[src/rtl/lsu_ctrl.sv]
// Load/store controller in front of an 8-entry data memory with combinational read.
// One request at a time; add and swap complete as a single-cycle read-modify-write.
module lsu_ctrl #(
    parameter int W = 8
) (
    input  logic         clk,
    input  logic         rst,
    input  logic         req_valid,
    output logic         req_ready,
    input  logic [1:0]   req_op,
    input  logic [2:0]   req_addr,
    input  logic [W-1:0] req_wdata,
    output logic [2:0]   mem_address,
    output logic [W-1:0] mem_data_in,
    output logic         mem_w_en,
    input  logic [W-1:0] mem_data_out,
    output logic         rsp_valid,
    input  logic         rsp_ready,
    output logic [W-1:0] rsp_data,
    output logic [7:0]   op_count
);

    localparam logic [1:0] IDLE = 2'd0;
    localparam logic [1:0] EXEC = 2'd1;
    localparam logic [1:0] RESP = 2'd2;

    localparam logic [1:0] OP_LOAD  = 2'b00;
    localparam logic [1:0] OP_STORE = 2'b01;
    localparam logic [1:0] OP_ADD   = 2'b10;

    logic [1:0]   state;
    logic [1:0]   op_p0;
    logic [2:0]   addr_p0;
    logic [W-1:0] wdata_p0;
    logic [W-1:0] rsp_data_p1;
    logic         exec;

    // Modular sum; the carry out of the top bit is dropped on purpose.
    function automatic logic [W-1:0] wrap_add(input logic [W-1:0] a, input logic [W-1:0] b);
        logic [W:0] full;
        full = {1'b0, a} + {1'b0, b};
        return full[W-1:0];
    endfunction

    // Stage p0: request capture and FSM
    always_ff @(posedge clk or posedge rst) begin
        if (rst) begin
            state       <= IDLE;
            op_p0       <= OP_LOAD;
            addr_p0     <= '0;
            wdata_p0    <= '0;
            rsp_data_p1 <= '0;
            op_count    <= '0;
        end else begin
            case (state)
                IDLE: begin
                    if (req_valid) begin
                        op_p0    <= req_op;
                        addr_p0  <= req_addr;
                        wdata_p0 <= req_wdata;
                        state    <= EXEC;
                    end
                end
                EXEC: begin
                    if (op_p0 == OP_STORE) begin
                        op_count <= op_count + 8'd1;
                        state    <= IDLE;
                    end else begin
                        // Captured in the write cycle, so this is the pre-write value.
                        rsp_data_p1 <= mem_data_out;
                        state       <= RESP;
                    end
                end
                RESP: begin
                    if (rsp_ready) begin
                        op_count <= op_count + 8'd1;
                        state    <= IDLE;
                    end
                end
                default: state <= IDLE;
            endcase
        end
    end

    // Stage p1: memory drive and response
    assign exec        = (state == EXEC);
    assign req_ready   = (state == IDLE);
    assign rsp_valid   = (state == RESP);
    assign rsp_data    = rsp_data_p1;
    assign mem_address = addr_p0;
    assign mem_w_en    = exec && (op_p0 != OP_LOAD);
    assign mem_data_in = (exec && op_p0 == OP_ADD) ? wrap_add(mem_data_out, wdata_p0) : wdata_p0;

endmodule

[config.mk]
export PLATFORM = asap7
export DESIGN_NAME = lsu_ctrl
export DESIGN_NICKNAME = d
export VERILOG_FILES = /design/src/rtl/lsu_ctrl.sv
export SDC_FILE = /design/constraint.sdc
export NUM_CORES = 1
export LEC_CHECK = 0
export BUFFER_PORTS_ARGS = -buffer_cell BUFx4_ASAP7_75t_R
export CORE_ASPECT_RATIO = 2
export CORE_MARGIN = 2.5
export CORE_UTILIZATION = 48
export CORNER = BC
export CTS_CLUSTER_SIZE = 10
export DETAILED_ROUTE_END_ITERATION = 7
export PLACE_DENSITY = 0.74
export SKIP_LAST_GASP = 1
export SLEW_MARGIN = 10
export SYNTH_ARGS = -nofsm -noshare
export SYNTH_HDL_FRONTEND = slang
export SYNTH_SLANG_ARGS = --single-unit
[constraint.sdc]
# times in ps, capacitances in fF
create_clock -name clk -period 260 [get_ports clk]
set_input_delay 0 -clock clk [delete_from_list [all_inputs] [get_ports clk]]
set_output_delay 0 -clock clk [all_outputs]
set_load 5 [all_outputs]
==> results.tsv, run 1 <==
stage	metric	value	unit
status	status	complete, no violations	
route	DRC Markers	0	
yosys	yosys synthesis warning count	1	
placement	Placed Instance Area	35.5	µm²
power	Final Power	1.34	mW
sta	Tmin final	258	ps
yosys	Mapped Cells	189	
clocking	CTS tree	built	
yosys	Post-synth ARST share	100	%
placement	dpl hpwl	476	µm
yosys	netlist area before placement	26.9	µm²
floorplanning	Die Ht	15.6	µm
cells_and_area	Fillers	273	
floorplanning	Die W	10.3	µm
worst_setup_path	critical path endpoint category	output port	
clocking	Clock transition at path regs	22	ps
floorplanning	# IOs	55	
power	Leak	22.5	nW
grt	gr ovfl total	0	
worst_setup_path	cell repeated most along the worst path	INVx1	
sta	crit share post-route	99.0	%
yosys	number of library cell types mapped by synthesis	33	
clocking	Clk Tree Root Cell	BUFx2	
floorplanning	Initial Util	50.1	%
hold_path	Worst Hold Class	in -> reg	
sta	slew margin rel.	39.5	%
route	Vias/cell	5.21	
clocking	total CTS buffers	5	
worst_setup_path	crit path kind	reg -> out	
sta	Hold Fails Final Rpt	0	
power	Pwr per Cell Area	33000	nW/µm²
hold_path	Hold Crit Start	rsp_ready	
power	P_int	815	µW
yosys	area fraction of the dominant cell type after synthesis	43.6	%
worst_setup_path	Worst path max stage delay	45	ps
sta	endpoints failing setup	0	
cells_and_area	final instance area	40.6	µm²
yosys	Syn Area/Cell	0.142	µm²
yosys	Commonest cells post-synth	DFFASRHQNx1, INVx1, OA21x2	
worst_setup_path	reg2reg setup slack	47	ps
placement	RePlAce Congestion	0.483	
sta	RSZ-0062 raised after global routing	true	
cells_and_area	Synth-to-Final Area Change	50.7	%
worst_setup_path	critical path, cell by cell	INVx1 > AND2x2 > FAx1 > INVx1 > MAJx2 > AO221x1 > NAND3x1 > AND3x1 > XNOR2x2 > BUFx4f	
sta	Final Max Tran Viols	0	
yosys	Adder-Cell Fraction of Synth Area	2.71	%
power	Net Sw Power	523	µW
power	Seq pwr share	27.5	%
floorplanning	DIE AREA	161	µm²
route	WL final	612	µm
power	sw frac	39.1	%
yosys	XOR/XNOR Fraction of Synth Area	11.4	%
power	worst vdd ir	16300	µV
yosys	#FFs+latches synth	31	
sta	Worst Skew	3.08	ps
worst_setup_path	CP Launch Type	register	
route	1st-iter DRT viols	46	
cells_and_area	share of layout cells above drive strength 1	58.1	%
power	Gate power share	63.4	%
hold_path	hold path cells	5	
clocking	CTS sink count	31	
grt	largest net degree at the start of global routing	32	
worst_setup_path	CP max-delay cell	DFFASRHQNx1	
yosys	Top FF cell, synth	DFFASRHQNx1	
cells_and_area	diode count	0	
sta	final worst slack	2.49	ps
flow_run	Max-Cap Viols	0	
worst_setup_path	WP data arrival	258	ps
floorplanning	Core Area	53.7	µm²
sta	worst-margin pin slew	194	ps
grt	vias in the first global route	1997	
route	WL/cell	1.50	µm
power	Clk network pwr share	9.1	%
clocking	Skew-Pair Late Insertion Delay	37	ps
worst_setup_path	required time of the critical path	260	ps
yosys	Simple-Gate Fraction of Synth Area	14.2	%
yosys	compound-cell area share of the yosys netlist	20.5	%
cells_and_area	footprint of the multi-input gates	13.2	µm²
placement	Port-buffer cells	54	
placement	Post-Place Worst Slack	29.5	ps
grt	first-pass GRT wire length	990	µm
yosys	sequential area share after synthesis	43.6	%
grt	Tot GR Track Use	4.67	%
cells_and_area	FF/Latch Area	11.8	µm²
worst_setup_path	FF-to-FF Start	state[1]	
route	ANT nets after route	0	
yosys	largest family of logic cells by synthesized area	compound AO/OA/AOI/OAI gates	
route	1st-pass router iterations	3	
cells_and_area	Final #Nets	357	
floorplanning	row count	38	
worst_setup_path	worst-path maximum fanout	3	
yosys	area leader, netlist	DFFASRHQNx1	
clocking	H-tree depth	2	
sta	Peak Freq	3.88	GHz
cells_and_area	end-of-flow core utilization	75.5	%
worst_setup_path	Reg-to-Reg End	op_count[7]	
route	vias after detailed routing	2124	
clocking	Max Root-Sink Buffers	2	
yosys	synth top area cells	DFFASRHQNx1, XNOR2x2, OA21x2	
hold_path	Hold Path End	state[1]	
worst_setup_path	cells on worst reg2reg path	6	
## kinds of logic after synthesis
family,after synthesis
other,1
DFF,31
adders and majority gates,5
buffers and inverters,40
and+or+nand+nor,41
AOI/OAI and AO/OA,52
xor gates and xnor gates,19
## power groups by stage
| stage | registers [mW] | clock network [mW] | logic [mW] |
|---|---|---|---|
| 2_1_floorplan | 0.367 | 0 | 0.594 |
| 3_3_place_gp | 0.374 | 0 | 0.787 |
| 3_5_place_dp | 0.375 | 0 | 0.790 |
| 4_1_cts | 0.369 | 0.122 | 0.835 |
| 5_1_grt | 0.373 | 0.128 | 0.885 |
| 6_report | 0.368 | 0.121 | 0.848 |
## area by class of cell
cell class,count,share of cell area [%]
Timing Repair Buffer,111,24.2
Tie cell,31,3.34
Inverter,34,3.84
Clock buffer,8,1.83
Multi-Input combinational cell,117,32.4
Sequential cell,31,29.0
Tap cell,76,5.46
## critical path: cells and delay by family (launching register included)
family                     cells  cell delay (ps)
AOI/OAI and AO/OA              1               25
xor gates and xnor gates       1               26
adders and majority gates      2               39
buffers and inverters          3               35
DFF                            1               45
and+or+nand+nor                3               48
## registers in the layout (all words and copies together), names as in the netlist
register and cells:
op_count 8, mem_address 3, rsp_data 8, op_p0 2, wdata_p0 8, state 2
## placed cells by master, fill, tap and decap left out, types with 2 or more instances in the layout
| cell type | count |
|---|---|
| AO21x1 | 15 |
| OA21x2 | 23 |
| BUFx3 | 6 |
| TIEHIx1 | 31 |
| OAI21x1 | 2 |
| OR3x1 | 3 |
| NAND2x1 | 15 |
| BUFx4 | 52 |
| INVx1 | 30 |
| OR2x2 | 2 |
| OA211x2 | 5 |
| AND4x1 | 2 |
| BUFx2 | 58 |
| AND2x2 | 13 |
| MAJx2 | 4 |
| INVx2 | 3 |
| DFFASRHQNx1 | 31 |
| XNOR2x2 | 17 |
## metal layers
metal  global-route usage [%]  wire length (µm)  vias to the layer above
M6                          0                 0                        0
M1                          -                 -                      855
M5                       1.87                32                        0
M2                       8.33               207                     1144
M4                       2.44                51                       28
M7                          0                 0                        -
M3                       10.0               322                       97
## worst max path at each step
| stage | start | end | slack, ps | depth (start not counted) |
|---|---|---|---|---|
| after detailed placement | wdata_p0[0] | mem_data_in[6] | 29 | 10 |
| after global placement | wdata_p0[0] | mem_data_in[6] | 33 | 10 |
| after global routing | wdata_p0[0] | mem_data_in[6] | -10 | 10 |
| after CTS | wdata_p0[0] | mem_data_in[6] | 0.6 | 10 |
| final | wdata_p0[0] | mem_data_in[6] | 2 | 10 |
| after floorplan | wdata_p0[0] | mem_data_in[6] | 52 | 9 |
## per-stage QoR
stage	TNS (ps)	instances	hold slack [ps]
after global routing	-18.7	408	0.930
final	0	408	3.89
after CTS	0	403	0.372
after global placement	0	343	21.8
after detailed placement	0	343	21.9
after floorplan	0	219	4.57
## what timing repair did
| action | CTS | global route |
|---|---|---|
| setup buffers | 2 | 4 |
| endpoints found under the hold margin | 23 | 3 |
| hold buffers | 50 | 1 |
| resized for setup | 2 | 2 |
| endpoints found under the setup margin | 2 | 4 |
| pin swaps | 6 | 6 |
No activity file was read; power rests on OpenSTA's default activity.
==> inputs of run 2 (changes only) <==
--- a/config.mk
+++ b/config.mk
@@ -13,6 +13,7 @@
 export CTS_CLUSTER_SIZE = 10
 export DETAILED_ROUTE_END_ITERATION = 7
 export PLACE_DENSITY = 0.74
+export REMOVE_ABC_BUFFERS = 1
 export SKIP_LAST_GASP = 1
 export SLEW_MARGIN = 10
 export SYNTH_ARGS = -nofsm -noshare
==> results.tsv, run 2 (synthesized netlist as in run 1, its figures left out) <==
stage	metric	value	unit
floorplanning	row count	38	
placement	Port-buffer cells	54	
grt	gr ovfl total	0	
sta	slew margin rel.	40.1	%
cells_and_area	Synth-to-Final Area Change	53.2	%
floorplanning	DIE AREA	161	µm²
route	WL/cell	1.50	µm
floorplanning	Die W	10.3	µm
sta	Hold Fails Final Rpt	0	
power	worst vdd ir	13000	µV
worst_setup_path	FF-to-FF Start	state[1]	
grt	first-pass GRT wire length	993	µm
route	ANT nets after route	0	
floorplanning	Die Ht	15.6	µm
sta	Final Max Tran Viols	0	
worst_setup_path	Crit. Startpoint	wdata_p0[0]	
cells_and_area	final instance area	41.2	µm²
route	1st-pass router iterations	4	
worst_setup_path	Worst setup endpoint	mem_data_in[6]	
flow_run	Max-Cap Viols	0	
status	failing checks	negative setup slack	
hold_path	hold path cells	5	
cells_and_area	Final #Nets	365	
sta	RSZ-0062 raised after global routing	true	
worst_setup_path	CP Launch Type	register	
worst_setup_path	Reg-to-Reg End	op_count[7]	
sta	endpoints failing setup	1	
power	Leak	23.0	nW
placement	Placed Instance Area	35.5	µm²
floorplanning	# IOs	55	
clocking	Clock transition at path regs	22	ps
sta	worst-margin pin slew	192	ps
cells_and_area	commonest non-fill, non-tap cell in the layout	BUFx2	
grt	M4 GRT Util	2.91	%
placement	placed instance count	343	
status	status	finished, violations left	
grt	vias in the first global route	2088	
floorplanning	Core Area	53.7	µm²
route	WL final	622	µm
power	Pwr per Cell Area	33300	nW/µm²
grt	Tot GR Track Use	4.74	%
route	DRC Markers	0	
sta	final worst slack	-1.61	ps
worst_setup_path	cells on worst reg2reg path	6	
cells_and_area	share of layout cells above drive strength 1	59.1	%
hold_path	Worst Hold Class	in -> reg	
placement	Post-Place Worst Slack	27.2	ps
worst_setup_path	required time of the critical path	260	ps
sta	Tmin final	262	ps
clocking	H-tree depth	2	
cells_and_area	diode count	0	
clocking	CTS sink count	31	
clocking	CTS tree	built	
clocking	Clk Tree Root Cell	BUFx2	
route	1st-iter DRT viols	46	
sta	worst hold slack	3.53	ps
sta	crit share post-route	101	%
cells_and_area	most frequent cells in the layout	BUFx2, BUFx4, DFFASRHQNx1, TIEHIx1, INVx1	
clocking	Skew-Pair Late Insertion Delay	37	ps
grt	largest net degree at the start of global routing	32	
worst_setup_path	critical path endpoint category	output port	
worst_setup_path	crit path kind	reg -> out	
grt	global routing usage on M2	7.81	%
sta	Worst Skew	2.62	ps
sta	Peak Freq	3.82	GHz
worst_setup_path	worst-path maximum fanout	3	
grt	GRT busiest layer	M3	
floorplanning	Initial Util	50.1	%
placement	dpl hpwl	463	µm
worst_setup_path	reg2reg setup slack	47	ps
route	vias after detailed routing	2205	
placement	RePlAce Congestion	0.507	
grt	GRT M3 Usage	9.95	%
cells_and_area	Fillers	278	
route	Vias/cell	5.30	
clocking	Max Root-Sink Buffers	2	
clocking	total CTS buffers	5	
worst_setup_path	WP data arrival	262	ps
cells_and_area	fin cells	416	
==> run 2: cell types whose count changed in the layout (fill, tap and decap cells not counted), sizes merged <==
cell,change
BUF,+8
==> run 2: metal layers <==
layer  wire length [µm]  up-vias
M1                    -      871
M7                    0        -
M2                  196     1182
M4                   64       34
M6                    0        0
M3                  317      118
M5                   45        0
==> run 2: layout make-up <==
cell class	instances	area [µm²]	area share, %
timing repair buffer	119	10.5	25.4
tap	76	2.22	5.37
sequential	31	11.8	28.5
multi-input combinational	117	13.2	31.9
inverter	34	1.56	3.78
tie	31	1.36	3.29
clock buffer	8	0.744	1.80
==> run 2: power by group <==
group          internal [mW]  switching, mW
sequential             0.299         0.0644
combinational          0.481          0.405
clock                 0.0614         0.0618
==> run 2: metrics by stage <==
| stage | TNS (ps) | power, mW | utilization, % |
|---|---|---|---|
| after floorplan | 0 | 0.951 | - |
| after global placement | 0 | 1.16 | 66.1 |
| after detailed placement | 0 | 1.16 | 66.1 |
| after CTS | -4.27 | 1.36 | 75.8 |
| after global routing | -24.7 | 1.42 | 76.7 |
| final | -1.61 | 1.37 | 76.7 |
==> run 2: worst min-delay path by stage <==
stage,to,slack [ps],startpoint
finish,state[1],4,rsp_ready
global route,state[1],0.6,rsp_ready
CTS,state[1],2,rsp_ready
detailed placement,wdata_p0[1],22,req_wdata[1]
global placement,op_p0[1],22,req_op[1]
floorplan,state[1],5,rsp_ready
==> run 2: worst max-delay path, cell delays in order (launching register included) <==
cell and delay (ps):
DFFASRHQNx1 47, INVx1 12, AND2x2 18, FAx1 19
INVx1 9, MAJx2 21, AO221x1 26, NAND3x1 11
AND3x1 20, XNOR2x2 26, BUFx6f 14
==> run 2: repair_timing <==
action,4_1_cts,5_1_grt
pin swaps,7,1
hold buffers,56,0
hold endpoints to repair,23,0
setup buffers,3,6
endpoints found under the setup margin,4,4
gates resized for setup,5,0
==> inputs of run 3 (changes only) <==
--- a/config.mk
+++ b/config.mk
@@ -6,7 +6,6 @@
 export NUM_CORES = 1
 export LEC_CHECK = 0
 export BUFFER_PORTS_ARGS = -buffer_cell BUFx4_ASAP7_75t_R
-export CORE_ASPECT_RATIO = 2
 export CORE_MARGIN = 2.5
 export CORE_UTILIZATION = 48
 export CORNER = BC
==> results.tsv, run 3 (synthesized netlist as in run 1, its figures left out) <==
stage	metric	value	unit
worst_setup_path	cell repeated most along the worst path	INVx1	
floorplanning	# IOs	55	
worst_setup_path	Reg-to-Reg End	op_count[7]	
clocking	CTS sink count	31	
grt	largest net degree at the start of global routing	32	
power	Final Power	1.35	mW
worst_setup_path	crit path kind	reg -> out	
sta	Final Max Tran Viols	0	
placement	RePlAce Congestion	0.515	
floorplanning	DIE AREA	156	µm²
hold_path	Worst Hold Class	in -> reg	
power	Pwr per Cell Area	33700	nW/µm²
power	Leak	22.7	nW
floorplanning	Die Ht	12.5	µm
status	status	complete, no violations	
worst_setup_path	Worst path max stage delay	45	ps
cells_and_area	diode count	0	
grt	gr ovfl total	0	
sta	RSZ-0062 raised after global routing	true	
worst_setup_path	CP max-delay cell	DFFASRHQNx1	
worst_setup_path	Buf/Inv on CP	3	
floorplanning	Core Area	54.3	µm²
sta	Worst Skew	2.63	ps
grt	first-pass GRT wire length	953	µm
route	DRT M2 WL	227	µm
clocking	H-tree depth	2	
clocking	Clk Tree Root Cell	BUFx2	
hold_path	hold path cells	3	
floorplanning	row count	27	
cells_and_area	share of layout cells above drive strength 1	57.7	%
sta	Hold Fails Final Rpt	0	
worst_setup_path	worst-path maximum fanout	2	
cells_and_area	Final #Nets	357	
placement	Post-Place Worst Slack	30.8	ps
clocking	total CTS buffers	5	
worst_setup_path	FF-to-FF Start	state[1]	
placement	dpl hpwl	432	µm
route	Vias/cell	5.45	
sta	Peak Freq	3.90	GHz
route	WL/cell	1.54	µm
worst_setup_path	CP Launch Type	register	
worst_setup_path	CP top delay family	simple AND/OR/NAND/NOR gates	
sta	endpoints failing setup	0	
clocking	Max Root-Sink Buffers	2	
sta	crit share post-route	98.7	%
cells_and_area	most frequent cells in the layout	BUFx2, BUFx4, INVx1, DFFASRHQNx1, TIEHIx1	
cells_and_area	commonest non-fill, non-tap cell in the layout	BUFx2	
sta	slew margin rel.	38.9	%
worst_setup_path	critical path endpoint category	output port	
route	vias after detailed routing	2100	
worst_setup_path	required time of the critical path	260	ps
route	1st-pass router iterations	2	
flow_run	Max-Cap Viols	0	
floorplanning	Die W	12.5	µm
sta	final worst slack	3.36	ps
grt	vias in the first global route	2007	
worst_setup_path	cells on worst reg2reg path	6	
cells_and_area	Synth-to-Final Area Change	48.8	%
route	WL M3	262	µm
hold_path	Hold Crit Start	req_valid	
power	worst vdd ir	6450	µV
placement	Placed Instance Area	34.9	µm²
route	ANT nets after route	0	
route	WL final	594	µm
worst_setup_path	WP data arrival	257	ps
sta	worst-margin pin slew	196	ps
route	DR WL M4	70	µm
floorplanning	Initial Util	49.6	%
clocking	Clock transition at path regs	21	ps
placement	Port-buffer cells	54	
worst_setup_path	critical path, cell by cell	INVx1 > AND2x2 > FAx1 > INVx1 > MAJx2 > AO221x1 > NAND3x1 > AND3x1 > XNOR2x2 > BUFx6f	
route	1st-iter DRT viols	52	
clocking	CTS tree	built	
grt	Tot GR Track Use	4.77	%
route	DRC Markers	0	
sta	Tmin final	257	ps
worst_setup_path	reg2reg setup slack	50	ps
hold_path	Hold Path End	wdata_p0[6]	
cells_and_area	final instance area	40.1	µm²
clocking	Skew-Pair Late Insertion Delay	36	ps
-- run 3: changes by cell type in the layout (fill, tap and decap cells not counted), sizes merged --
cell / before / now
BUF: 127 / 118
-- run 3: what timing repair did --
| action | 4_1_cts | 5_1_grt |
|---|---|---|
| setup buffers | 5 | 2 |
| hold endpoints to repair | 23 | 0 |
| gates resized for setup | 1 | 6 |
| hold buffers | 50 | 0 |
| setup endpoints to repair | 3 | 4 |
| pin swaps | 6 | 6 |
-- run 3: how the worst max path moves through the flow --
stage,depth (start not counted),end,start
floorplan,9,mem_data_in[6],wdata_p0[0]
global placement,10,mem_data_in[6],wdata_p0[0]
detailed placement,10,mem_data_in[6],wdata_p0[0]
CTS,10,mem_data_in[4],wdata_p0[0]
global route,10,mem_data_in[6],wdata_p0[0]
finish,10,mem_data_in[6],wdata_p0[0]
-- run 3: per-layer routing --
metal	vias up	track usage (%)	share of wire [%]
M6	0	0	0
M7	-	0	0
M2	1103	9.68	38
M5	0	2.13	5.9
M1	855	-	-
M3	112	8.94	44
M4	30	2.66	12
-- run 3: layout make-up --
type                    count  area (µm²)
fillers                   296        14.3
multi-input cells         117        13.2
flip-flops and latches     31        11.8
repair buffers            111        9.91
well taps                  54        1.57
inverters                  34        1.55
tie cells                  31        1.36
clock buffers               7       0.773
-- run 3: worst register-to-register path, stage delays in order, from the launching register on --
cell,delay (ps)
DFFASRHQNx1,63
AND4x1,28
AO21x2,17
NAND2x2,10
OR5x1,42
OR3x1,29
XNOR2x1,10
-- run 3: stage by stage --
step	utilization, %	hold slack (ps)	std cells	TNS [ps]
floorplan	-	4.57	213	0
global placement	64.2	21.8	321	0
detailed placement	64.2	21.9	321	0
CTS	73.2	0.105	383	0
global route	73.8	0.208	385	-17.4
finish	73.8	1.06	385	0
-- run 3: power breakdown --
group	total [mW]	leakage (nW)	switching, mW	internal, mW
combinational	0.858	18.3	0.395	0.463
clock	0.129	0.598	0.0597	0.0689
sequential	0.365	3.72	0.0660	0.299
total	1.35	22.7	0.521	0.831
